<file path="src/rtl/program_counter_pkg.sv">
// rtl/program_counter_pkg.sv - shared defaults for the program counter slice
package program_counter_pkg;

    // Default counter width and reset value used when the top is not overridden
    localparam int PC_WIDTH_DEFAULT = 16;
    localparam int PC_RESET_DEFAULT = 0;

endpackage : program_counter_pkg

</file>
<file path="src/rtl/program_counter_gates.sv">
// rtl/program_counter_gates.sv - gate primitives and per-bit 2:1 mux
module Not (
    input  logic i_a,
    output logic o_y
);
    assign o_y = ~i_a;
endmodule : Not

module Nand (
    input  logic i_a,
    input  logic i_b,
    output logic o_y
);
    assign o_y = ~(i_a & i_b);
endmodule : Nand

module And (
    input  logic i_a,
    input  logic i_b,
    output logic o_y
);
    logic w_nand;

    // And is an inverted Nand so the library has a single two-input base cell
    Nand u_nand (.i_a(i_a), .i_b(i_b), .o_y(w_nand));
    Not  u_not  (.i_a(w_nand), .o_y(o_y));
endmodule : And

module Or (
    input  logic i_a,
    input  logic i_b,
    output logic o_y
);
    assign o_y = i_a | i_b;
endmodule : Or

module Xor (
    input  logic i_a,
    input  logic i_b,
    output logic o_y
);
    assign o_y = i_a ^ i_b;
endmodule : Xor

module mux2 (
    input  logic i_a,
    input  logic i_b,
    input  logic i_s,
    output logic o_y
);
    logic w_s_n;
    logic w_a_term;
    logic w_b_term;

    // y = (a & ~s) | (b & s); i_a is passed through when the select is low
    Not u_not  (.i_a(i_s), .o_y(w_s_n));
    And u_and_a (.i_a(i_a), .i_b(w_s_n), .o_y(w_a_term));
    And u_and_b (.i_a(i_b), .i_b(i_s), .o_y(w_b_term));
    Or  u_or   (.i_a(w_a_term), .i_b(w_b_term), .o_y(o_y));
endmodule : mux2

</file>
<file path="src/rtl/program_counter_incrementer.sv">
// rtl/program_counter_incrementer.sv - ripple +1 chain of half adders
module incrementer #(
    parameter int WIDTH = 16
) (
    input  logic [WIDTH-1:0] i_in,
    output logic [WIDTH-1:0] o_sum,
    output logic             o_carry_out
);
    logic [WIDTH:0] w_carry;

    // Carry-in is fixed at one; callers decide whether the sum is used
    assign w_carry[0] = 1'b1;

    generate
        for (genvar i = 0; i < WIDTH; i++) begin : g_half_adder
            Xor u_sum   (.i_a(i_in[i]), .i_b(w_carry[i]), .o_y(o_sum[i]));
            And u_carry (.i_a(i_in[i]), .i_b(w_carry[i]), .o_y(w_carry[i+1]));
        end
    endgenerate

    // MSB carry is high only when the input was all ones
    assign o_carry_out = w_carry[WIDTH];
endmodule : incrementer

</file>
<file path="src/rtl/program_counter.sv">
// rtl/program_counter.sv - loadable incrementing program counter with wrap pulse
module program_counter
    import program_counter_pkg::*;
#(
    parameter int               WIDTH       = PC_WIDTH_DEFAULT,
    parameter logic [WIDTH-1:0] RESET_VALUE = WIDTH'(PC_RESET_DEFAULT)
) (
    input  logic             clk,
    input  logic             reset,
    input  logic [WIDTH-1:0] in,
    input  logic             load,
    input  logic             inc,
    output logic [WIDTH-1:0] out,
    output logic             wrap
);
    logic [WIDTH-1:0] r_out;
    logic             r_wrap;

    logic [WIDTH-1:0] w_sum;
    logic             w_carry_out;
    logic [WIDTH-1:0] w_inc_or_hold;
    logic [WIDTH-1:0] w_next;
    logic             w_load_n;
    logic             w_inc_selected;
    logic             w_wrap_next;

    incrementer #(.WIDTH(WIDTH)) u_incrementer (
        .i_in        (r_out),
        .o_sum       (w_sum),
        .o_carry_out (w_carry_out)
    );

    // First level picks increment over hold, second level lets load override both
    generate
        for (genvar i = 0; i < WIDTH; i++) begin : g_next_mux
            mux2 u_inc_mux (
                .i_a (r_out[i]),
                .i_b (w_sum[i]),
                .i_s (inc),
                .o_y (w_inc_or_hold[i])
            );
            mux2 u_load_mux (
                .i_a (w_inc_or_hold[i]),
                .i_b (in[i]),
                .i_s (load),
                .o_y (w_next[i])
            );
        end
    endgenerate

    // Wrap is only meaningful when the increment path actually reaches the register
    Not u_load_inv   (.i_a(load), .o_y(w_load_n));
    And u_inc_sel    (.i_a(inc), .i_b(w_load_n), .o_y(w_inc_selected));
    And u_wrap_gate  (.i_a(w_carry_out), .i_b(w_inc_selected), .o_y(w_wrap_next));

    // State register; reset overrides whatever the mux tree selected
    always_ff @(posedge clk) begin
        if (reset) begin
            r_out  <= RESET_VALUE;
            r_wrap <= 1'b0;
        end else begin
            r_out  <= w_next;
            r_wrap <= w_wrap_next;
        end
    end

    assign out  = r_out;
    assign wrap = r_wrap;
endmodule : program_counter

</file>
<file path="config.mk">
export PLATFORM = ihp-sg13g2
export DESIGN_NAME = program_counter
export DESIGN_NICKNAME = d
export VERILOG_FILES = /design/src/rtl/program_counter_pkg.sv /design/src/rtl/program_counter_gates.sv /design/src/rtl/program_counter_incrementer.sv /design/src/rtl/program_counter.sv
export SDC_FILE = /design/constraint.sdc
export NUM_CORES = 1
export LEC_CHECK = 0
export ABC_AREA = 0
export BUFFER_PORTS_ARGS = -buffer_cell sg13g2_buf_2
export CORE_MARGIN = 35
export CORE_UTILIZATION = 40
export DETAILED_ROUTE_END_ITERATION = 8
export PLACE_DENSITY = 0.73
export SLEW_MARGIN = 10
export SYNTH_ARGS = -nofsm -noshare
export SYNTH_HDL_FRONTEND = slang
export SYNTH_SLANG_ARGS = --single-unit
</file>
<file path="constraint.sdc">
create_clock -name clk -period 2.1 [get_ports clk]
set_input_delay 0.21 -clock clk [delete_from_list [all_inputs] [get_ports clk]]
set_output_delay 0.21 -clock clk [all_outputs]
set_load 0.05 [all_outputs]
</file>
==> key figures, run 1 <==
Route
  – Post-route ant nets: 0
  – DR iter-0 viols: 43
  – Drt wl/cell: 25.5 µm
  – Vias/cell: 5.47
  – Via count: 1029
  – Routed wire length: 4800 µm
  – # DRC: 0
  – Drt pass-1 iters: 4

GRT
  – First-pass GRT wire length: 7080 µm
  – Largest net degree at the start of global routing: 9
  – Initial antenna violation count: 0
  – GRT Util Overall: 3.27%
  – Overflow after GRT: 0
  – Vias in the first global route: 1039

Worst setup path
  – Worst reg2reg path endpoint: out[15]
  – Setup crit end kind: flip-flop
  – Arrival time at the worst endpoint: 1.46 ns
  – Crit Path Class: flip-flop to flip-flop
  – Worst Reg-to-Reg Cells: 4
  – Crit path required time: 2.14 ns
  – Critical path buffers and inverters: 0
  – Largest stage delay, worst path: 0.36 ns
  – Slowest-stage cell, CP: nand4_1
  – FF-to-FF Start: out[1]
  – Worst path cell trace: nand4_1 > nor4_2 > mux2_2 > nor4_1
  – CP max FO: 6
  – Worst R2R Setup Slack: 0.68 ns
  – CP Launch Type: flip-flop
  – Crit-path leading delay family: simple AND/OR/NAND/NOR gates

Min path
  – Hold wc startpoint: in[7]
  – Hold WC Path Type: input port to flip-flop
  – Hold path depth: 3
  – WHS Endpoint: out[7]

Cells and area
  – Final core utilization: 50.8%
  – Layout cell share with drive strength beyond 1: 24.5%
  – Fillers: 311
  – Final layout net count: 207
  – Area growth syn-to-layout: 19.2%
  – N_diodes: 0
  – Design Area, Final: 2470 µm²

Synthesis
  – Synth Instances: 143
  – Netlist Area Pre-Place: 2070 µm²
  – Syn Area/Cell: 14.5 µm²
  – Top cells by area, synth: dfrbpq_1 40%, buf_1 6.3%, nand3_1 6.1%, nand2_1 5.2%, nor4_1 4.2%
  – Register area share after synthesis: 40.2%
  – Yosys warnings: 1
  – Post-synthesis cell type count: 29
  – Ys flop type: dfrbpq_1
  – Post-synth top area share: 40.2%
  – Synthesized flop and latch total: 17
  – Yosys top cell by area: dfrbpq_1

Timing
  – RSZ-0062 raised after global routing: no
  – Worst-Margin Slew: 0.377 ns
  – Max_slew headroom: 85.0%
  – Slew Viols, Final: 0
  – Clk_skew: 0.00265 ns
  – Final hold viol count: 0
  – Final TNS setup: 0 ns
  – Final setup violation count: 0
  – Final period utilization: 67.4%
  – F_max: 706 MHz
  – Max-fanout violation count: 0
  – Final Critical Period: 1.42 ns

Power
  – Internal: 592 µW
  – VDD IR max: 2.93 mV
  – Seq pwr share: 63.1%
  – Leak: 156 nW
  – Psw: 165 µW
  – Part of the power in combinational logic: 14.5%
  – Power Density: 307 nW/µm²
  – Clk pwr share: 22.4%
  – Switch share: 21.8%

Placed design
  – GP Congestion: 0.526
  – Buffers on Ports: 36
  – Dpl cell area: 2380 µm²
  – DP HPWL: 4080 µm

Floorplanning
  – Starting Density: 42.6%
  – Core area: 4870 µm²
  – Row Count: 18
  – Die Area: 20200 µm²
  – # Taps: 0
  – IO Count: 37
  – Die height: 142 µm
  – Die Span X: 142 µm

Clock network
  – TritonCTS Buffers: 5
  – CTS Hold Buffers Added: 0
  – Root buf cell: buf_4
  – CTS tree: done
  – Post-CTS setup buffers: 0
  – H-Tree Depth: 2
  – Clock Latency Late Sink: 0.18 ns
  – Reg clk slew, reported paths: 0.04 ns
  – CTS max path bufs: 2
  – Quantity of gates resized following cts: 0
  – Clk sinks: 17

Run status
  – Status: complete, no violations

Run
  – Maxcap violations: 0
[metal layers]
metal | global-route usage [%] | wire length (µm) | vias to the layer above
Metal1 | - | - | 577
Metal2 | 8.24 | 2690 | 433
Metal3 | 5.15 | 2020 | 19
Metal4 | 0 | 90 | 0
Metal5 | 0 | 0 | -
[through the flow]
step / hold WS (ns) / cells / worst slack, ns / power, mW
6_report: 0.204 / 188 / 0.684 / 0.758
3_3_place_gp: 0.321 / 180 / 0.722 / 0.591
4_1_cts: 0.198 / 188 / 0.689 / 0.768
2_1_floorplan: 0.288 / 159 / 0.980 / 0.560
3_5_place_dp: 0.332 / 180 / 0.650 / 0.595
5_1_grt: 0.201 / 188 / 0.613 / 0.788
[cell type report]
cell class | count | area [µm²] | share of cell area (%)
Clock inverter | 3 | 16.3 | 0.661
Timing Repair Buffer | 44 | 385 | 15.6
Multi-Input combinational cell | 95 | 1000 | 40.6
Clock buffer | 5 | 72.6 | 2.94
Inverter | 7 | 38.1 | 1.54
Sequential cell | 17 | 833 | 33.7
Tie cell | 17 | 123 | 4.99
[flip-flops by register name, summed over array words and instances (netlist names)]
signal	count
out	16
wrap	1
[logic make-up (layout without fill, tap and decap cells)]
kind of cell           count (synthesis)  count (layout)  synth area share, %
other                                  1              17                0.350
buffers and inverters                 30              59                 11.1
AO/OA/AOI/OAI                         13              13                 5.69
multiplexers                           3               3                 2.71
AND/OR/NAND/NOR                       72              72                 35.1
flip-flops                            17              17                 40.2
XOR/XNOR                               7               7                 4.90
[cell usage in the layout, fill, tap and decap left out]
master	count
a21oi_1	9
and2_1	1
and3_1	1
and4_1	3
buf_1	8
buf_2	36
buf_4	5
dfrbpq_1	17
inv_1	10
mux2_1	2
mux2_2	1
nand2_1	15
nand2b_1	4
nand3_1	14
nand4_1	7
nor2_1	4
nor2b_1	2
nor3_1	3
nor3_2	1
nor4_1	8
nor4_2	2
o21ai_1	4
or2_2	1
or3_1	3
or4_1	3
tiehi	17
xnor2_1	6
xor2_1	1
[cells in the mapped netlist (3+ instances only)]
library cell  count
a21oi_1           9
and4_1            3
buf_1            18
dfrbpq_1         17
inv_1             7
nand2_1          15
nand2b_1          4
nand3_1          14
nand4_1           7
nor2_1            4
nor3_1            3
nor4_1            8
o21ai_1           4
or3_1             3
or4_1             3
xnor2_1           6
[power groups by stage]
stage / sequential (mW) / clock, mW / combinational [mW]
after global placement: 0.482 / 0 / 0.110
final: 0.478 / 0.170 / 0.110
after detailed placement: 0.483 / 0 / 0.112
after CTS: 0.478 / 0.177 / 0.112
after floorplan: 0.477 / 0 / 0.0830
after global routing: 0.481 / 0.188 / 0.119
[how the worst max path moves through the flow]
stage                     slack [ns]  depth (start not counted)      end   start
after CTS                       0.69                          4  out[15]  out[1]
after detailed placement        0.65                          5  out[15]     inc
final                           0.68                          4  out[15]  out[1]
after global routing            0.61                          4  out[15]  out[0]
after global placement          0.72                          5  out[15]     inc
after floorplan                 0.98                          5  out[15]  out[1]
[worst min-delay path, stage by stage]
cell and delay, ns:
buf_2 0.06, nand2_1 0.04, a21oi_1 0.05
(Power assumes the default switching activity.)
==> run 2, diff against run 1 <==
Settings changed: ABC_AREA 0 to 1, PLACE_DENSITY 0.73 to 0.75.
Clock period 2.1 ns to 1.4 ns, I/O delays scaled along.
==> run 2 against run 1 <==
Net effect:
- flip-flop and latch count unchanged
- wire length is 9.2% lower
- count of clock-buffer cells in the layout did not move
- synthesized cell count shrank 13%
- global-route usage shrank 0.12 points
- utilization is 5.7 points higher
- critical path depth up 6
- area after synthesis is 15% lower
- largest power group unchanged
- hold slack lost 0.12 ns
- sequential power grew 47%
==> key figures, run 2 <==
GRT
  – Overflow after GRT: 0 (unchanged)
  – First-pass GRT wire length: 6050 µm (-15%)
  – Largest net degree at the start of global routing: 9 (unchanged)
  – GRT Util Overall: 3.15% (-0.12 points)
  – Vias in the first global route: 909 (-13%)
  – Initial antenna violation count: 0 (unchanged)

Synthesis
  – Most numerous cell in the Yosys netlist: buf_1
  – Netlist Area Pre-Place: 1770 µm² (-15%)
  – Yosys warnings: 1 (unchanged)
  – Syn Area/Cell: 14.3 µm² (-1.5%)
  – Register area share after synthesis: 47.0% (+6.9 points)
  – Synthesized flop and latch total: 17 (unchanged)
  – List of most frequent post-synthesis cells: 20 x buf_1, 17 x dfrbpq_1, 17 x o21ai_1
  – Area share of and/or/nand/nor cells after synthesis: 16.1% (-19 points)
  – Largest family of logic cells by synthesized area: compound AO/OA/AOI/OAI gates
  – Top cells by area, synth: dfrbpq_1 47%, o21ai_1 8.7%, buf_1 8.2%, a21oi_1 7.7%, xnor2_1 7.4%
  – Synth Instances: 124 (-13%)
  – Post-synthesis compound-gate area fraction: 16.4% (+11 points)
  – Multiplexer share of the synthesized area: 0% (-2.7 points)
  – Post-synthesis cell type count: 20 (-31%)
  – Post-synth top area share: 47.0% (+6.9 points)
  – Post-synthesis xor/xnor area fraction: 8.20% (+3.3 points)
  – Ys flop type: dfrbpq_1
  – Yosys top cell by area: dfrbpq_1

Worst setup path
  – Largest stage delay, worst path: 0.20 ns (-0.16 ns)
  – Worst Reg-to-Reg Cells: 10 (+6)
  – Worst R2R Setup Slack: 0.09 ns (-0.59 ns)
  – CP max FO: 4 (-2)
  – Slowest-stage cell, CP: dfrbpq_2
  – Crit Path Class: flip-flop to flip-flop
  – Setup crit end kind: flip-flop
  – FF-to-FF Start: out[0]
  – Crit-path leading delay family: simple AND/OR/NAND/NOR gates
  – Critical path buffers and inverters: 2 (+2)
  – Crit path required time: 1.47 ns (-0.67 ns)
  – Arrival time at the worst endpoint: 1.38 ns (-0.08 ns)
  – Worst path cell trace: nand2_2 > nor2_2 > nand3_1 > nor3_2 > nand4_1 > buf_2 > buf_1 > o21ai_1 > nand2_1 > a21oi_1
  – Worst reg2reg path endpoint: out[13]
  – CP Launch Type: flip-flop

Cells and area
  – Design Area, Final: 2260 µm² (-8.4%)
  – Fillers: 257 (-17%)
  – Final layout net count: 200 (-3.4%)
  – Commonest non-fill, non-tap cells in the layout: 42 x buf_2, 17 x o21ai_1, 17 x tiehi, 16 x buf_1
  – Area growth syn-to-layout: 27.9%
  – Layout cell share with drive strength beyond 1: 27.6% (+3.2 points)
  – N_diodes: 0 (unchanged)
  – Max reg flops: 16 (unchanged)
  – Final core utilization: 56.5% (+5.7 points)
  – Commonest non-fill, non-tap cell in the layout: buf_2

Clock network
  – Clock Latency Late Sink: 0.19 ns (about the same)
  – H-Tree Depth: 2 (unchanged)
  – Clk sinks: 17 (unchanged)
  – Root buf cell: buf_2
  – TritonCTS Buffers: 5 (unchanged)
  – CTS tree: done
  – CTS max path bufs: 2 (unchanged)
  – Reg clk slew, reported paths: 0.06 ns (+0.02 ns)

Route
  – Drt pass-1 iters: 4 (unchanged)
  – Via count: 912 (-11%)
  – Vias/cell: 5.04 (-7.9%)
  – # DRC: 0 (unchanged)
  – Routed wire length: 4360 µm (-9.2%)
  – DR WL Metal4: 156 µm (+73%)
  – Metal3 WL: 2120 µm (+5.0%)
  – Metal2 WL: 2080 µm (-23%)
  – DR iter-0 viols: 27 (-37%)
  – Post-route ant nets: 0 (unchanged)
  – Drt wl/cell: 24.1 µm (-5.7%)

Power
  – Psw: 239 µW (+45%)
  – Power Density: 469 nW/µm² (+53%)
  – Clk pwr share: 18.2% (-4.2 points)
  – Leak: 113 nW (-28%)
  – Part of the power in combinational logic: 15.5% (+1.0 points)
  – VDD IR max: 3.62 mV (+23%)
  – Switch share: 22.5% (+0.71 points)
  – Seq pwr share: 66.2% (+3.1 points)
  – Internal: 822 µW (+39%)

Floorplanning
  – Row Count: 16 (-2)
  – Die Span X: 137 µm (-3.9%)
  – Die Area: 18600 µm² (-7.6%)
  – Core area: 4010 µm² (-18%)
  – Die height: 137 µm (-3.9%)
  – # Taps: 0 (unchanged)
  – IO Count: 37 (unchanged)
  – Starting Density: 44.2% (+1.6 points)

Timing
  – Final Critical Period: 1.31 ns (-0.108 ns)
  – Final hold viol count: 0 (unchanged)
  – Slew Viols, Final: 0 (unchanged)
  – Final setup violation count: 0 (unchanged)
  – Hold Slack: 0.0829 ns (-0.121 ns)
  – Final period utilization: 93.5% (+26 points)
  – Worst-Margin Slew: 0.167 ns (-0.210 ns)
  – F_max: 764 MHz (+8.2%)
  – Clk_skew: 0.00677 ns (+0.00412 ns)
  – Max-fanout violation count: 0 (unchanged)
  – Max_slew headroom: 93.3% (+8.4 points)
  – Slack of the critical path: 0.0916 ns (-0.592 ns)

Placed design
  – DP HPWL: 3560 µm (-13%)
  – Dpl cell area: 2120 µm² (-11%)
  – GP Congestion: 0.531 (+0.95%)
  – Buffers on Ports: 36 (unchanged)
  – Setup WS pre-CTS: -0.0465 ns (-0.696 ns)

Min path
  – Hold wc startpoint: reset
  – WHS Endpoint: out[10]
  – Hold path depth: 2 (-1)
  – Hold WC Path Type: input port to flip-flop

Run status
  – Status: complete, no violations

Run
  – Maxcap violations: 0 (unchanged)
-- run 2: cell types whose count changed after synthesis, sizes merged, moves of 4 or more --
cell | before | now
o21ai | 4 | 17
nand2 | 15 | 11
nand3 | 14 | 7
nor4 | 10 | 0
inv | 7 | 12
a21oi | 9 | 15
nand4 | 7 | 1
-- run 2: final cells by class --
type	instances	area, µm²	share of cell area (%)
clock buffer	5	45.4	2.00
sequential	17	838	37.0
timing repair buffer	53	452	20.0
inverter	12	65.3	2.88
multi-input combinational	74	724	32.0
tie	17	123	5.45
clock inverter	3	16.3	0.721
-- run 2: worst max path at each step --
stage                start       to  slack (ns)  cells past startpoint
finish              out[0]  out[13]        0.09                     10
global route        out[1]  out[13]       -0.02                     10
CTS                 out[0]  out[14]        0.03                      9
global placement       inc     wrap        0.05                     11
floorplan           out[0]  out[14]        0.05                      8
detailed placement     inc  out[15]       -0.05                     11
-- run 2: worst reg2reg max path, delay by kind of cell, from the launching register on --
| family | cells | stage delay, ns |
|---|---|---|
| AND/OR/NAND/NOR | 6 | 0.61 |
| buffers and inverters | 2 | 0.21 |
| flip-flops | 1 | 0.20 |
| AO/OA/AOI/OAI | 2 | 0.17 |
-- run 2: logic make-up (layout without fill, tap and decap cells) --
logic type,count (synthesis),in the layout
AOI/OAI and AO/OA,32,32
buffers and inverters,32,73
and+or+nand+nor,32,32
other,1,17
DFF,17,17
xor gates and xnor gates,10,10
-- run 2: per-layer routing --
layer	up-vias	share of wire, %	GRT usage [%]
Metal5	-	0	0
Metal4	0	3.6	0.197
Metal3	25	49	5.90
Metal2	391	48	6.55
Metal1	496	-	-
-- run 2: power by group through the flow --
stage	Clock (mW)	Combinational [mW]	Sequential [mW]
5_1_grt	0.216	0.179	0.705
3_3_place_gp	0	0.158	0.712
4_1_cts	0.203	0.161	0.702
3_5_place_dp	0	0.160	0.713
6_report	0.194	0.165	0.703
2_1_floorplan	0	0.116	0.707
-- run 2: timing repair --
action	in CTS	in global routing
endpoints found under the setup margin	3	6
hold buffers	0	0
pin swaps	2	5
setup buffers	3	7
gates resized for setup	0	5
-- run 2: stage by stage --
stage          power (mW)  TNS, ns  instances
2_1_floorplan       0.823        0        140
3_3_place_gp        0.870        0        163
5_1_grt              1.10  -0.0445        181
4_1_cts              1.07        0        174
3_5_place_dp        0.873  -0.0726        163
6_report             1.06        0        181
==> run 3, diff against run 2 <==
Settings changed: CORE_MARGIN 35 to 22, CTS_BUF_LIST from default to sg13g2_buf_8, PLACE_DENSITY 0.75 to default, PLACE_DENSITY_LB_ADDON from default to 0.25.
==> run 3 against run 2 <==
Net effect:
- first-iteration DRC count down 11%
- clock skew down 0.0061 ns
- setup slack worse by 0.025 ns
- critical path depth up 1
- sequential power up 0.9%
- wire length down 17%
- via count down 4.1%
- combinational power about the same
- global-route usage up 1.2 points
- power up 21%
- critical path type unchanged
- highest routed layer unchanged
==> key figures, run 3 (synthesized netlist as in run 2, its figures left out) <==
Worst setup path
  – Worst R2R Setup Slack: 0.07 ns (-0.02 ns)
  – Worst reg2reg path endpoint: out[15]
  – CP max FO: 4 (unchanged)
  – Setup crit end kind: flip-flop
  – CP Launch Type: flip-flop
  – FF-to-FF Start: out[0]
  – Arrival time at the worst endpoint: 1.34 ns (-0.04 ns)
  – Crit path required time: 1.41 ns (-0.06 ns)
  – Worst Reg-to-Reg Cells: 11 (+1)
  – Crit Path Class: flip-flop to flip-flop

Route
  – # DRC: 0 (unchanged)
  – Vias/cell: 4.89 (-3.0%)
  – Drt pass-1 iters: 3 (-1)
  – DR WL Metal4: 13 µm (-92%)
  – Drt wl/cell: 20.2 µm (-16%)
  – Via count: 875 (-4.1%)
  – DR iter-0 viols: 24 (-11%)
  – Post-route ant nets: 0 (unchanged)
  – Routed wire length: 3620 µm (-17%)
  – Metal2 WL: 1890 µm (-9.1%)
  – Metal3 WL: 1720 µm (-19%)

Timing
  – Worst-Margin Slew: 0.169 ns (+0.00200 ns)
  – F_max: 750 MHz (-1.9%)
  – Clk_skew: 0.000721 ns (-0.00605 ns)
  – Final Critical Period: 1.33 ns (+0.0250 ns)
  – Final hold viol count: 0 (unchanged)
  – Final setup violation count: 0 (unchanged)
  – Max_slew headroom: 93.3% (about the same)
  – RSZ-0062 raised after global routing: yes
  – Final period utilization: 95.2% (+1.8 points)
  – Slew Viols, Final: 0 (unchanged)
  – Max-fanout violation count: 0 (unchanged)

Clock network
  – Clock Latency Late Sink: 0.14 ns (-0.05 ns)
  – CTS Hold Buffers Added: 0 (unchanged)
  – Reg clk slew, reported paths: 0.03 ns (-0.03 ns)
  – H-Tree Depth: 2 (unchanged)
  – CTS max path bufs: 2 (unchanged)
  – CTS tree: done
  – TritonCTS Buffers: 5 (unchanged)
  – Root buf cell: buf_8
  – Clk sinks: 17 (unchanged)

Cells and area
  – Layout cell share with drive strength beyond 1: 30.2% (+2.5 points)
  – Area growth syn-to-layout: 32.3%
  – Final std cells w/o fill: 179 (-1.1%)
  – Max reg flops: 16 (unchanged)
  – N_diodes: 0 (unchanged)
  – Final core utilization: 55.0% (-1.5 points)
  – Commonest non-fill, non-tap cells in the layout: 37 x buf_2, 17 x o21ai_1, 17 x tiehi, 15 x a21oi_1
  – Final layout net count: 198 (-1.0%)
  – Design Area, Final: 2340 µm² (+3.4%)
  – Commonest non-fill, non-tap cell in the layout: buf_2

Run
  – Maxcap violations: 0 (unchanged)

GRT
  – Vias in the first global route: 918 (+0.99%)
  – Initial antenna violation count: 0 (unchanged)
  – Largest net degree at the start of global routing: 9 (unchanged)
  – First-pass GRT wire length: 5540 µm (-8.3%)
  – Overflow after GRT: 0 (unchanged)
  – GRT Util Overall: 4.35% (+1.2 points)

Min path
  – Hold WC Path Type: input port to flip-flop
  – Hold wc startpoint: reset
  – Hold path depth: 2 (unchanged)
  – WHS Endpoint: out[10]

Placed design
  – DP HPWL: 2920 µm (-18%)
  – Buffers on Ports: 36 (unchanged)
  – Dpl cell area: 2130 µm² (+0.68%)
  – GP Congestion: 0.533 (+0.36%)
  – Placed insts: 165 (+1.2%)

Run status
  – Status: complete, no violations

Floorplanning
  – Row Count: 17 (+1)
  – Die Area: 12200 µm² (-34%)
  – IO Count: 37 (unchanged)
  – Starting Density: 41.6% (-2.6 points)
  – # Taps: 0 (unchanged)
  – Core area: 4260 µm² (+6.2%)
  – Die Span X: 111 µm (-19%)
  – Die height: 111 µm (-19%)

Power
  – VDD IR max: 9.57 mV (+160%)
  – Power Density: 547 nW/µm² (+17%)
  – Leak: 129 nW (+14%)
## run 3: per-stage QoR
stage	setup TNS, ns	setup slack (ns)	power, mW	hold slack, ns
floorplan	0	0.0494	0.823	0.193
global placement	0	0.0862	0.869	0.281
detailed placement	0	0.0453	0.872	0.283
CTS	0	0.0368	1.28	0.134
global route	-0.0436	-0.0229	1.33	0.141
finish	0	0.0667	1.28	0.142
## run 3: layout make-up
class                      instances  area [µm²]
clock inverter                     3        16.3
timing repair buffer              51         437
tie                               17         123
sequential                        17         838
fill                             263        1910
clock buffer                       5         118
multi-input combinational         74         742
inverter                          12        67.1
## run 3: repair_timing
action,in CTS,in global routing
gates resized for setup,0,8
setup endpoints to repair,0,4
setup buffers,0,7
## run 3: routing by layer
layer   share of wire (%)  vias up  track usage (%)
Metal1                  -      494                -
Metal3                 47        4             7.52
Metal2                 52      377             10.2
Metal4               0.36        0                0
Metal5                  0        -                0
## run 3: power by group
group	internal [mW]	total, mW	switching [mW]
combinational	0.0571	0.164	0.107
clock	0.269	0.407	0.138
sequential	0.694	0.709	0.0150
total	1.02	1.28	0.260
## run 3: worst max-delay path: stages, from the launching register on
cell	delay, ns
dfrbpq_2	0.19
nand2_2	0.06
nor2_2	0.08
nand3_1	0.16
nor3_2	0.14
nand4_1	0.12
buf_2	0.11
inv_1	0.03
nand3_1	0.11
nor2b_2	0.09
nor2_1	0.05
nor3_1	0.07
## run 3: worst max-delay path by stage
stage	startpoint	endpoint	slack, ns	cells after the start
after floorplan	out[0]	out[14]	0.05	8
after global placement	inc	wrap	0.09	11
after detailed placement	out[2]	out[14]	0.05	8
after CTS	out[2]	out[14]	0.04	8
after global routing	out[0]	out[15]	-0.02	11
final	out[0]	out[15]	0.07	11
